===== src/rtl/spike_pkg.sv =====
// spike_pkg: shared definitions for the spike rate decoder.
//   - default rate word / window widths
//   - saturation limit of the default-width accumulator
//   - decoder FSM state encoding
package spike_pkg;

  localparam int DEF_COUNT_W  = 5;
  localparam int DEF_WINDOW_W = 8;

  // Largest count a default-width accumulator can hold.
  localparam logic [DEF_COUNT_W-1:0] SAT_LIMIT = '1;

  typedef enum logic [1:0] {
    IDLE  = 2'd0,
    COUNT = 2'd1,
    HOLD  = 2'd2
  } state_t;

endpackage


===== src/rtl/sat_counter.sv =====
// sat_counter: W-bit saturating up-counter with synchronous clear and a
// sticky overflow flag. The outputs are the values the counter takes on
// the coming edge (clear aside), so the owner can capture a window total
// that includes the current sample on the same edge that clears it.
// Ports:
//   clk, rst_n      clock, async active-low reset
//   clr             clear count and overflow (wins over inc)
//   inc             attempt an increment this cycle
//   nxt_count       count after this cycle's increment
//   nxt_ovf         overflow after this cycle's increment
module sat_counter
  import spike_pkg::*;
#(
  parameter int W = DEF_COUNT_W
) (
  input  logic         clk,
  input  logic         rst_n,
  input  logic         clr,
  input  logic         inc,
  output logic [W-1:0] nxt_count,
  output logic         nxt_ovf
);

  logic [W-1:0] r_count;
  logic         r_ovf;
  logic         w_at_max;

  assign w_at_max  = (r_count == '1);
  assign nxt_count = (inc && !w_at_max) ? r_count + W'(1) : r_count;
  // An increment attempted while already at the limit is what flags overflow.
  assign nxt_ovf   = r_ovf | (inc & w_at_max);

  always_ff @(posedge clk or negedge rst_n) begin
    if (!rst_n) begin
      r_count <= '0;
      r_ovf   <= 1'b0;
    end else if (clr) begin
      r_count <= '0;
      r_ovf   <= 1'b0;
    end else if (inc) begin
      r_count <= nxt_count;
      r_ovf   <= nxt_ovf;
    end
  end

endmodule


===== src/rtl/spike_rate_decoder.sv =====
// spike_rate_decoder: counts neuron spikes over back-to-back windows of
// window_len cycles and presents each window count on a valid/ready port.
// A finished result that cannot be handed over waits in HOLD.
// Optional feature macro: SPIKE_ISI_EN adds isi_min, the minimum interval
// in cycles between consecutive spikes of the reported window.
// Ports:
//   clk, reset      clock, async active-low reset
//   enable          run windows while high, abort partial window on low
//   spike           neuron spike, sampled every cycle in COUNT
//   window_len      window length, latched at each window start
//   rate            spike count of the last completed window
//   rate_valid      rate holds an unconsumed result
//   rate_ready      consumer accepts rate on rate_valid && rate_ready
//   overflow        count saturated in the window reported on rate
//   isi_min         minimum inter-spike interval (SPIKE_ISI_EN only)
//   busy            FSM not in IDLE
//
// state | meaning
// IDLE  | waiting for enable with a non-zero window_len
// COUNT | sampling spike, timer counting down the window
// HOLD  | window finished, result parked until the output register frees
module spike_rate_decoder
  import spike_pkg::*;
#(
  parameter int WINDOW_W = DEF_WINDOW_W,
  parameter int COUNT_W  = DEF_COUNT_W
) (
  input  logic                clk,
  input  logic                reset,
  input  logic                enable,
  input  logic                spike,
  input  logic [WINDOW_W-1:0] window_len,
  output logic [COUNT_W-1:0]  rate,
  output logic                rate_valid,
  input  logic                rate_ready,
  output logic                overflow,
`ifdef SPIKE_ISI_EN
  output logic [WINDOW_W-1:0] isi_min,
`endif
  output logic                busy
);

  state_t               r_state;
  logic [WINDOW_W-1:0]  r_timer;
  logic [COUNT_W-1:0]   r_rate;
  logic                 r_rate_valid;
  logic                 r_overflow;
  logic [COUNT_W-1:0]   r_held_rate;
  logic                 r_held_ovf;

  logic                 w_free;
  logic                 w_restart;
  logic                 w_last;
  logic                 w_load_end;
  logic                 w_load_hold;
  logic                 w_clr;
  logic                 w_inc;
  logic [COUNT_W-1:0]   w_acc_nxt;
  logic                 w_acc_ovf_nxt;

  // Output register can take a result if empty or being drained this edge.
  assign w_free      = !r_rate_valid || rate_ready;
  assign w_restart   = enable && (window_len != '0);
  assign w_last      = (r_state == COUNT) && enable && (r_timer == WINDOW_W'(1));
  assign w_load_end  = w_last && w_free;
  assign w_load_hold = (r_state == HOLD) && w_free;
  assign w_clr       = ((r_state == IDLE) && w_restart)
                     || ((w_load_end || w_load_hold) && w_restart);
  assign w_inc       = (r_state == COUNT) && enable && spike;

  sat_counter #(.W(COUNT_W)) u_acc (
    .clk       (clk),
    .rst_n     (reset),
    .clr       (w_clr),
    .inc       (w_inc),
    .nxt_count (w_acc_nxt),
    .nxt_ovf   (w_acc_ovf_nxt)
  );

`ifdef SPIKE_ISI_EN
  logic [WINDOW_W-1:0]  r_isi_cnt;
  logic                 r_isi_seen;
  logic [WINDOW_W-1:0]  r_isi_win_min;
  logic [WINDOW_W-1:0]  r_held_isi;
  logic [WINDOW_W-1:0]  r_isi_min;
  logic [WINDOW_W-1:0]  w_isi_min_nxt;

  // r_isi_cnt is cycles since the previous spike, so on a spike it is the interval.
  assign w_isi_min_nxt = (w_inc && r_isi_seen && (r_isi_cnt < r_isi_win_min))
                       ? r_isi_cnt : r_isi_win_min;
  assign isi_min       = r_isi_min;

  always_ff @(posedge clk or negedge reset) begin
    if (!reset) begin
      r_isi_cnt     <= '0;
      r_isi_seen    <= 1'b0;
      r_isi_win_min <= '1;
      r_held_isi    <= '1;
      r_isi_min     <= '1;
    end else begin
      if (w_clr) begin
        r_isi_cnt     <= '0;
        r_isi_seen    <= 1'b0;
        r_isi_win_min <= '1;
      end else if ((r_state == COUNT) && enable) begin
        if (spike) begin
          r_isi_cnt     <= WINDOW_W'(1);
          r_isi_seen    <= 1'b1;
          r_isi_win_min <= w_isi_min_nxt;
        end else if (r_isi_cnt != '1) begin
          r_isi_cnt <= r_isi_cnt + WINDOW_W'(1);
        end
      end
      if (w_last && !w_free) r_held_isi <= w_isi_min_nxt;
      if (w_load_end)        r_isi_min  <= w_isi_min_nxt;
      else if (w_load_hold)  r_isi_min  <= r_held_isi;
    end
  end
`endif

  always_ff @(posedge clk or negedge reset) begin
    if (!reset) begin
      r_state      <= IDLE;
      r_timer      <= '0;
      r_rate       <= '0;
      r_rate_valid <= 1'b0;
      r_overflow   <= 1'b0;
      r_held_rate  <= '0;
      r_held_ovf   <= 1'b0;
    end else begin
      case (r_state)
        IDLE: begin
          if (w_restart) begin
            r_timer <= window_len;
            r_state <= COUNT;
          end
        end
        COUNT: begin
          if (!enable) begin
            r_state <= IDLE;
          end else if (r_timer == WINDOW_W'(1)) begin
            if (w_free) begin
              if (w_restart) r_timer <= window_len;
              else begin
                r_timer <= '0;
                r_state <= IDLE;
              end
            end else begin
              r_timer     <= '0;
              r_held_rate <= w_acc_nxt;
              r_held_ovf  <= w_acc_ovf_nxt;
              r_state     <= HOLD;
            end
          end else begin
            r_timer <= r_timer - WINDOW_W'(1);
          end
        end
        HOLD: begin
          if (w_free) begin
            if (w_restart) begin
              r_timer <= window_len;
              r_state <= COUNT;
            end else begin
              r_state <= IDLE;
            end
          end
        end
        default: r_state <= IDLE;
      endcase

      // A new result wins over the accept clearing rate_valid on the same edge.
      if (w_load_end) begin
        r_rate       <= w_acc_nxt;
        r_overflow   <= w_acc_ovf_nxt;
        r_rate_valid <= 1'b1;
      end else if (w_load_hold) begin
        r_rate       <= r_held_rate;
        r_overflow   <= r_held_ovf;
        r_rate_valid <= 1'b1;
      end else if (rate_ready) begin
        r_rate_valid <= 1'b0;
      end
    end
  end

  assign rate       = r_rate;
  assign rate_valid = r_rate_valid;
  assign overflow   = r_overflow;
  assign busy       = (r_state != IDLE);

endmodule


===== config.mk =====
export PLATFORM = asap7
export DESIGN_NAME = spike_rate_decoder
export DESIGN_NICKNAME = d
export VERILOG_FILES = /design/src/rtl/spike_pkg.sv /design/src/rtl/sat_counter.sv /design/src/rtl/spike_rate_decoder.sv
export SDC_FILE = /design/constraint.sdc
export NUM_CORES = 1
export LEC_CHECK = 0
export CAP_MARGIN = 20
export CORE_MARGIN = 2.5
export CORE_UTILIZATION = 50
export CORNER = WC
export CTS_BUF_LIST = BUFx4_ASAP7_75t_R BUFx8_ASAP7_75t_R
export CTS_CLUSTER_DIAMETER = 30
export DETAILED_ROUTE_END_ITERATION = 12
export DONT_BUFFER_PORTS = 1
export PLACE_DENSITY = 0.68
export SLEW_MARGIN = 20
export SYNTH_ARGS = -nofsm -noshare
export SYNTH_HDL_FRONTEND = slang
export SYNTH_HIERARCHICAL = 1
export SYNTH_MINIMUM_KEEP_SIZE = 0
export SYNTH_SLANG_ARGS = --single-unit

===== constraint.sdc =====
# times in ps, capacitances in fF
create_clock -name clk -period 560 [get_ports clk]
set_input_delay 56 -clock clk [delete_from_list [all_inputs] [get_ports clk]]
set_output_delay 56 -clock clk [all_outputs]
set_load 1 [all_outputs]

==> results of run 1 <==
-- per-stage QoR --
stage	util, %	setup slack [ps]	hold WS [ps]	total power (µW)
after global placement	56.9	75.9	29.0	75.1
after floorplan	-	95.4	27.8	73.6
after global routing	59.5	46.1	5.21	119
after detailed placement	56.9	65.1	29.1	75.5
final	59.5	57.0	8.43	115
after CTS	59.5	61.9	6.70	115
-- power by group --
| group | switching [µW] | internal (µW) | total, µW |
|---|---|---|---|
| Sequential | 6.91 | 42.1 | 49.1 |
| Combinational | 13.6 | 13.2 | 27.0 |
| Clock | 16.4 | 22.3 | 38.6 |
| Total | 36.9 | 77.6 | 115 |
-- cells in the mapped netlist (3+ instances only) --
| library cell | n |
|---|---|
| AND2x2 | 5 |
| OA211x2 | 3 |
| DFFASRHQNx1 | 29 |
| AND2x4 | 3 |
| AO221x2 | 6 |
| OA21x2 | 14 |
| NAND2x1 | 13 |
| NOR2x1 | 12 |
| AND3x1 | 5 |
| OR4x1 | 4 |
| AO221x1 | 4 |
| AOI211x1 | 3 |
| AO21x1 | 5 |
| AOI21x1 | 8 |
| AO32x1 | 5 |
| INVx1 | 17 |
| OR3x1 | 9 |
-- placed cells by master (no fill, tap or decap) --
cell type	count
AO221x2	6
AND5x1	2
AO22x1	1
AOI21x1	8
NOR3x1	1
INVx2	2
OA211x2	3
AO31x2	1
AO32x1	5
AND2x4	3
OA21x2	14
AND3x4	1
OAI21x1	2
AO21x1	5
DFFASRHQNx1	29
OR4x1	4
NAND2x1	13
AND4x1	1
INVx1	17
AND5x2	1
BUFx2	5
NAND3x1	1
AND3x1	5
NOR2x1	12
OR3x1	9
OR2x4	1
AO221x1	4
OR5x1	1
AND4x2	1
BUFx8	2
AND2x2	5
AOI211x1	3
TIEHIx1	29
BUFx4	5
-- logic make-up after synthesis --
logic type,Yosys count
compound gates,52
buf+inv,27
flops,29
other cells,2
simple gates,61
-- cell type report --
cell class	count	area [µm²]
inverter	18	0.802
tie	29	1.27
sequential	29	11.0
clock buffer	7	0.860
fill	243	19.3
multi-input combinational	113	12.6
clock inverter	1	0.0583
timing repair buffer	5	0.365
tap	50	1.46
-- routing by layer --
metal,global-route usage (%),vias up
M6,0,0
M2,9.07,1026
M3,7.78,112
M5,1.66,0
M1,-,645
M4,1.44,23
M7,0,-
-- registers in the layout (all words and copies together), names as in the netlist --
signal         cells
r_timer            8
r_held_rate        5
r_held_ovf         1
overflow           1
u_acc/r_ovf        1
rate_valid         1
r_state            2
rate               5
u_acc/r_count      5
-- worst max path at each step --
stage	end	slack (ps)	cells past startpoint
3_3_place_gp	rate[3]$_DFFE_PN0P_	76	7
5_1_grt	rate[3]$_DFFE_PN0P_	46	7
6_report	rate[3]$_DFFE_PN0P_	57	7
3_5_place_dp	rate[3]$_DFFE_PN0P_	65	7
2_1_floorplan	rate[3]$_DFFE_PN0P_	95	7
4_1_cts	rate[3]$_DFFE_PN0P_	62	7
-- repair_timing --
item,CTS,global route
resized for setup,0,0
setup buffers,0,0
hold endpoints to repair,32,0
hold buffers,4,0
==> impl_metrics.ini, run 1 <==
[finish]
final_cell_area_um2 = 28.4
area.growth.synth_to_final_pct = 11.0
diodes = 0
drive_gt1_share_pct = 24.8
fin_cells = 252
final_nets = 214

[clock_tree]
clock_sinks = 29
cts_tree = done
clock_latency_ps = 77
cts-buffers-inserted = 5
htreeDepth = 2
cts_root_buf = BUFx4
clk_pin_slew_ps = 30
clockBufferDepth = 2

[drt]
post-route-drc-count = 0
wl_per_cell_um = 2.00
vias_per_cell = 7.17
wl_um = 504
top_layer = M5
drt_iter0_drc = 72
wl_m4_um = 48
ant_nets = 0
wl_m3_um = 237
num_vias = 1806
dr.pass1.iters = 4
wirelength_m2_um = 194

[logic_synthesis]
yosysWarnings = 33
synth_fa_ha_area_share_pct = 0
ys_async_sr_fraction_pct = 100
synth_area_leader_cell = DFFASRHQNx1
synth_comb_area_leader = compound AO/OA/AOI/OAI gates
synth_cells = 171
ys_seq_area_share_pct = 43.0
synth-compound-area-share_pct = 25.0
synth-main-ff-cell = DFFASRHQNx1
synth.cell_area_um2 = 25.6
synth-xor-area-share_pct = 0
ys_top_cells_by_area = DFFASRHQNx1 (43%), OA21x2 (5.6%), NAND2x1 (4.4%)
synthDistinctLibCells = 36
synth-simple-area-share_pct = 24.2
yosysTopAreaCellShare_pct = 43.0
syn_area_per_cell_um2 = 0.150
ys_ff_latch = 29

[global_routing]
grt_max_degree = 30
grt_pass1_wl_um = 808
grtUsageTotal_pct = 4.10
grt_pass1_vias = 1599
overflow = 0

[setup_path]
path_delay_family = simple AND/OR/NAND/NOR gates
worstReg2RegEnd = rate[3]$_DFFE_PN0P_
critPathSlowestCell = DFFASRHQNx1
required_ps = 609
arrival_ps = 552
reg2reg_from = r_state[0]$_DFFE_PN0P_
worstSetupPathType = register to register
rrSetupSlack_ps = 57
cp_cell_sequence = INVx1 -> AND3x1 -> AND2x2 -> INVx2 -> OR4x1 -> AOI21x1 -> AO221x2
critPathBufInv = 2
crit_path_start_kind = register
critical_path.max_stage_delay_ps = 113
crit_fanout = 8
endpoint_kind = register
rr_worst_depth = 7
critPathLaunch = r_state[0]$_DFFE_PN0P_

[placed_design]
dp_hpwl_um = 386
dp.cells = 240
placed_area_um2 = 27.2
place_congestion = 0.518
numPortBuffers = 0

[die]
die-area_um2 = 148
core_area_um2 = 47.7
die_h_um = 12.2
fp-row-count = 25
boundaryPins = 21
chipWidth_um = 12.2
start_util_pct = 53.6

[sta]
layout_min_cycle_time_ps = 503
worst_slew_pin_slew_ps = 198
rsz0062_at_grt = no
skew_ps = 5.23
fin_crit_sh_pct = 89.8
fmax_ghz = 1.99
drv_slew = 0
setup_viol = 0
totalNegativeSetupSlack_ps = 0
slew_headroom_pct = 38.3
hold_viol_final = 0

[min_path]
hold_path_end = r_timer[3]$_DFFE_PN0P_
hold_path_class = primary input to register
whs_path_depth = 2
hold_path.startpoint = window_len[3]

[outcome]
status = finished, final reports clean

[power_and_ir_drop]
power_density_mw_per_mm2 = 4040
ir_worst_vdd_v = 0.000954
p_leak_uw = 0.269

[flow_run]
maxCapViolCount = 0
Note: power is estimated with default switching activity, not from simulation.
==> inputs of run 2 (changes only) <==
==> constraint.sdc (replaced) <==
# times in ps, capacitances in fF
create_clock -name clk -period 560 [get_ports clk]
set_input_delay 84 -clock clk [delete_from_list [all_inputs] [get_ports clk]]
set_output_delay 84 -clock clk [all_outputs]
set_load 1 [all_outputs]
==> impl_metrics.ini, run 2 (synthesis results as in run 1) <==
[outcome]
status = finished, final reports clean

[sta]
totalNegativeSetupSlack_ps = 0
worst_slew_pin_slew_ps = 197
slew_headroom_pct = 38.4
hold_viol_final = 0
skew_ps = 5.08
setup_viol = 0
fmax_ghz = 1.98
fin_crit_sh_pct = 90.1
drv_slew = 0
rsz0062_at_grt = no
layout_min_cycle_time_ps = 504

[placed_design]
numPortBuffers = 0
place_congestion = 0.518
dp_hpwl_um = 386

[clock_tree]
cts_tree = done
clockBufferDepth = 2
htreeDepth = 2
cts_root_buf = BUFx4
cts-buffers-inserted = 5
clock_sinks = 29
clock_latency_ps = 77
cts_resized = 0
clk_pin_slew_ps = 30

[finish]
regMostFlops = r_timer
area.growth.synth_to_final_pct = 10.1
largest_register_ffs = 8
final_cell_mix = DFFASRHQNx1 (29), TIEHIx1 (29), INVx1 (17)
fill_cells = 242
drive_gt1_share_pct = 23.6
diodes = 0
fin_util_pct = 59.0
final_nets = 211

[setup_path]
critPathSlowestCell = DFFASRHQNx1
crit_fanout = 8
critical_path.max_stage_delay_ps = 113
critPathLaunch = r_state[0]$_DFFE_PN0P_
reg2reg_from = r_state[0]$_DFFE_PN0P_
required_ps = 609
crit_path_start_kind = register
arrival_ps = 554
endpoint_kind = register
worstSetupPathType = register to register
cp_cell_sequence = INVx1 -> AND3x1 -> AND2x2 -> INVx2 -> OR4x1 -> AOI21x1 -> AO221x2

[min_path]
hold_path.startpoint = window_len[5]
hold_path_class = primary input to register

[die]
start_util_pct = 53.6
core_area_um2 = 47.7
die-area_um2 = 148
fp-row-count = 25
boundaryPins = 21
chipWidth_um = 12.2
die_h_um = 12.2

[power_and_ir_drop]
p_leak_uw = 0.266
ir_worst_vdd_v = 0.000956
power_density_mw_per_mm2 = 4060

[drt]
num_vias = 1783
ant_nets = 0
dr.pass1.iters = 4
drt_iter0_drc = 74
wl_um = 501
post-route-drc-count = 0
wl_per_cell_um = 2.01
vias_per_cell = 7.16

[global_routing]
grt_pass1_wl_um = 803
grt_max_degree = 30
grt_pass1_vias = 1595
overflow = 0
grtUsageTotal_pct = 4.09

[flow_run]
maxCapViolCount = 0
## run 2: final timing paths
path,endpoint,slack [ps],depth (start not counted)
max reg2reg,rate[3]$_DFFE_PN0P_,56,7
min in group asynchronous,r_held_rate[0]$_DFFE_PN0P_,42,1
max,rate[3]$_DFFE_PN0P_,56,7
min,r_timer[5]$_DFFE_PN0P_,22,1
max in group asynchronous,r_timer[6]$_DFFE_PN0P_,476,1
min reg2reg,u_acc/r_ovf$_DFFE_PN0P_,87,1
## run 2: cell type report
cell class,count,area (µm²),share of cell area [%]
multi-input cells,113,12.6,44.7
clock buffers,7,0.860,3.05
inverters,18,0.802,2.85
well taps,50,1.46,5.17
clock inverters,1,0.0583,0.207
tie cells,29,1.27,4.50
repair buffers,2,0.146,0.517
flip-flops and latches,29,11.0,39.0
## run 2: worst max-delay path, delay by kind of cell (launching register included)
| kind | cells | cell delay [ps] |
|---|---|---|
| AOI/OAI and AO/OA | 2 | 79 |
| buffers and inverters | 2 | 83 |
| and+or+nand+nor | 3 | 200 |
| DFF | 1 | 113 |
## run 2: report_power, final
group	total, µW	internal (µW)	switching [µW]
clock	38.7	22.3	16.4
sequential	49.1	42.1	6.88
combinational	26.7	13.0	13.5
total	114	77.4	36.8
## run 2: repair_timing
| item | 4_1_cts | 5_1_grt |
|---|---|---|
| hold buffers | 1 | 0 |
| endpoints found under the setup margin | 0 | 0 |
| hold endpoints to repair | 29 | 0 |
| setup buffers | 0 | 0 |
## run 2: per-layer routing
layer | routed length, µm | vias up | GRT usage (%) | share of wire (%)
M3 | 233 | 119 | 7.69 | 47
M6 | 0 | 0 | 0 | 0
M2 | 189 | 1006 | 8.93 | 38
M5 | 25 | 0 | 1.75 | 5.0
M4 | 54 | 19 | 1.58 | 11
M1 | - | 639 | - | -
M7 | 0 | - | 0 | 0
## run 2: stage by stage
step	cells	setup slack (ps)	cell area [µm²]	hold slack, ps	total power (µW)
2_1_floorplan	198	95.4	26.8	55.8	73.6
3_3_place_gp	240	75.9	27.2	57.0	75.1
3_5_place_dp	240	65.1	27.2	57.1	75.5
4_1_cts	249	61.9	28.2	21.2	115
5_1_grt	249	46.1	28.2	19.4	119
6_report	249	55.6	28.2	22.4	114
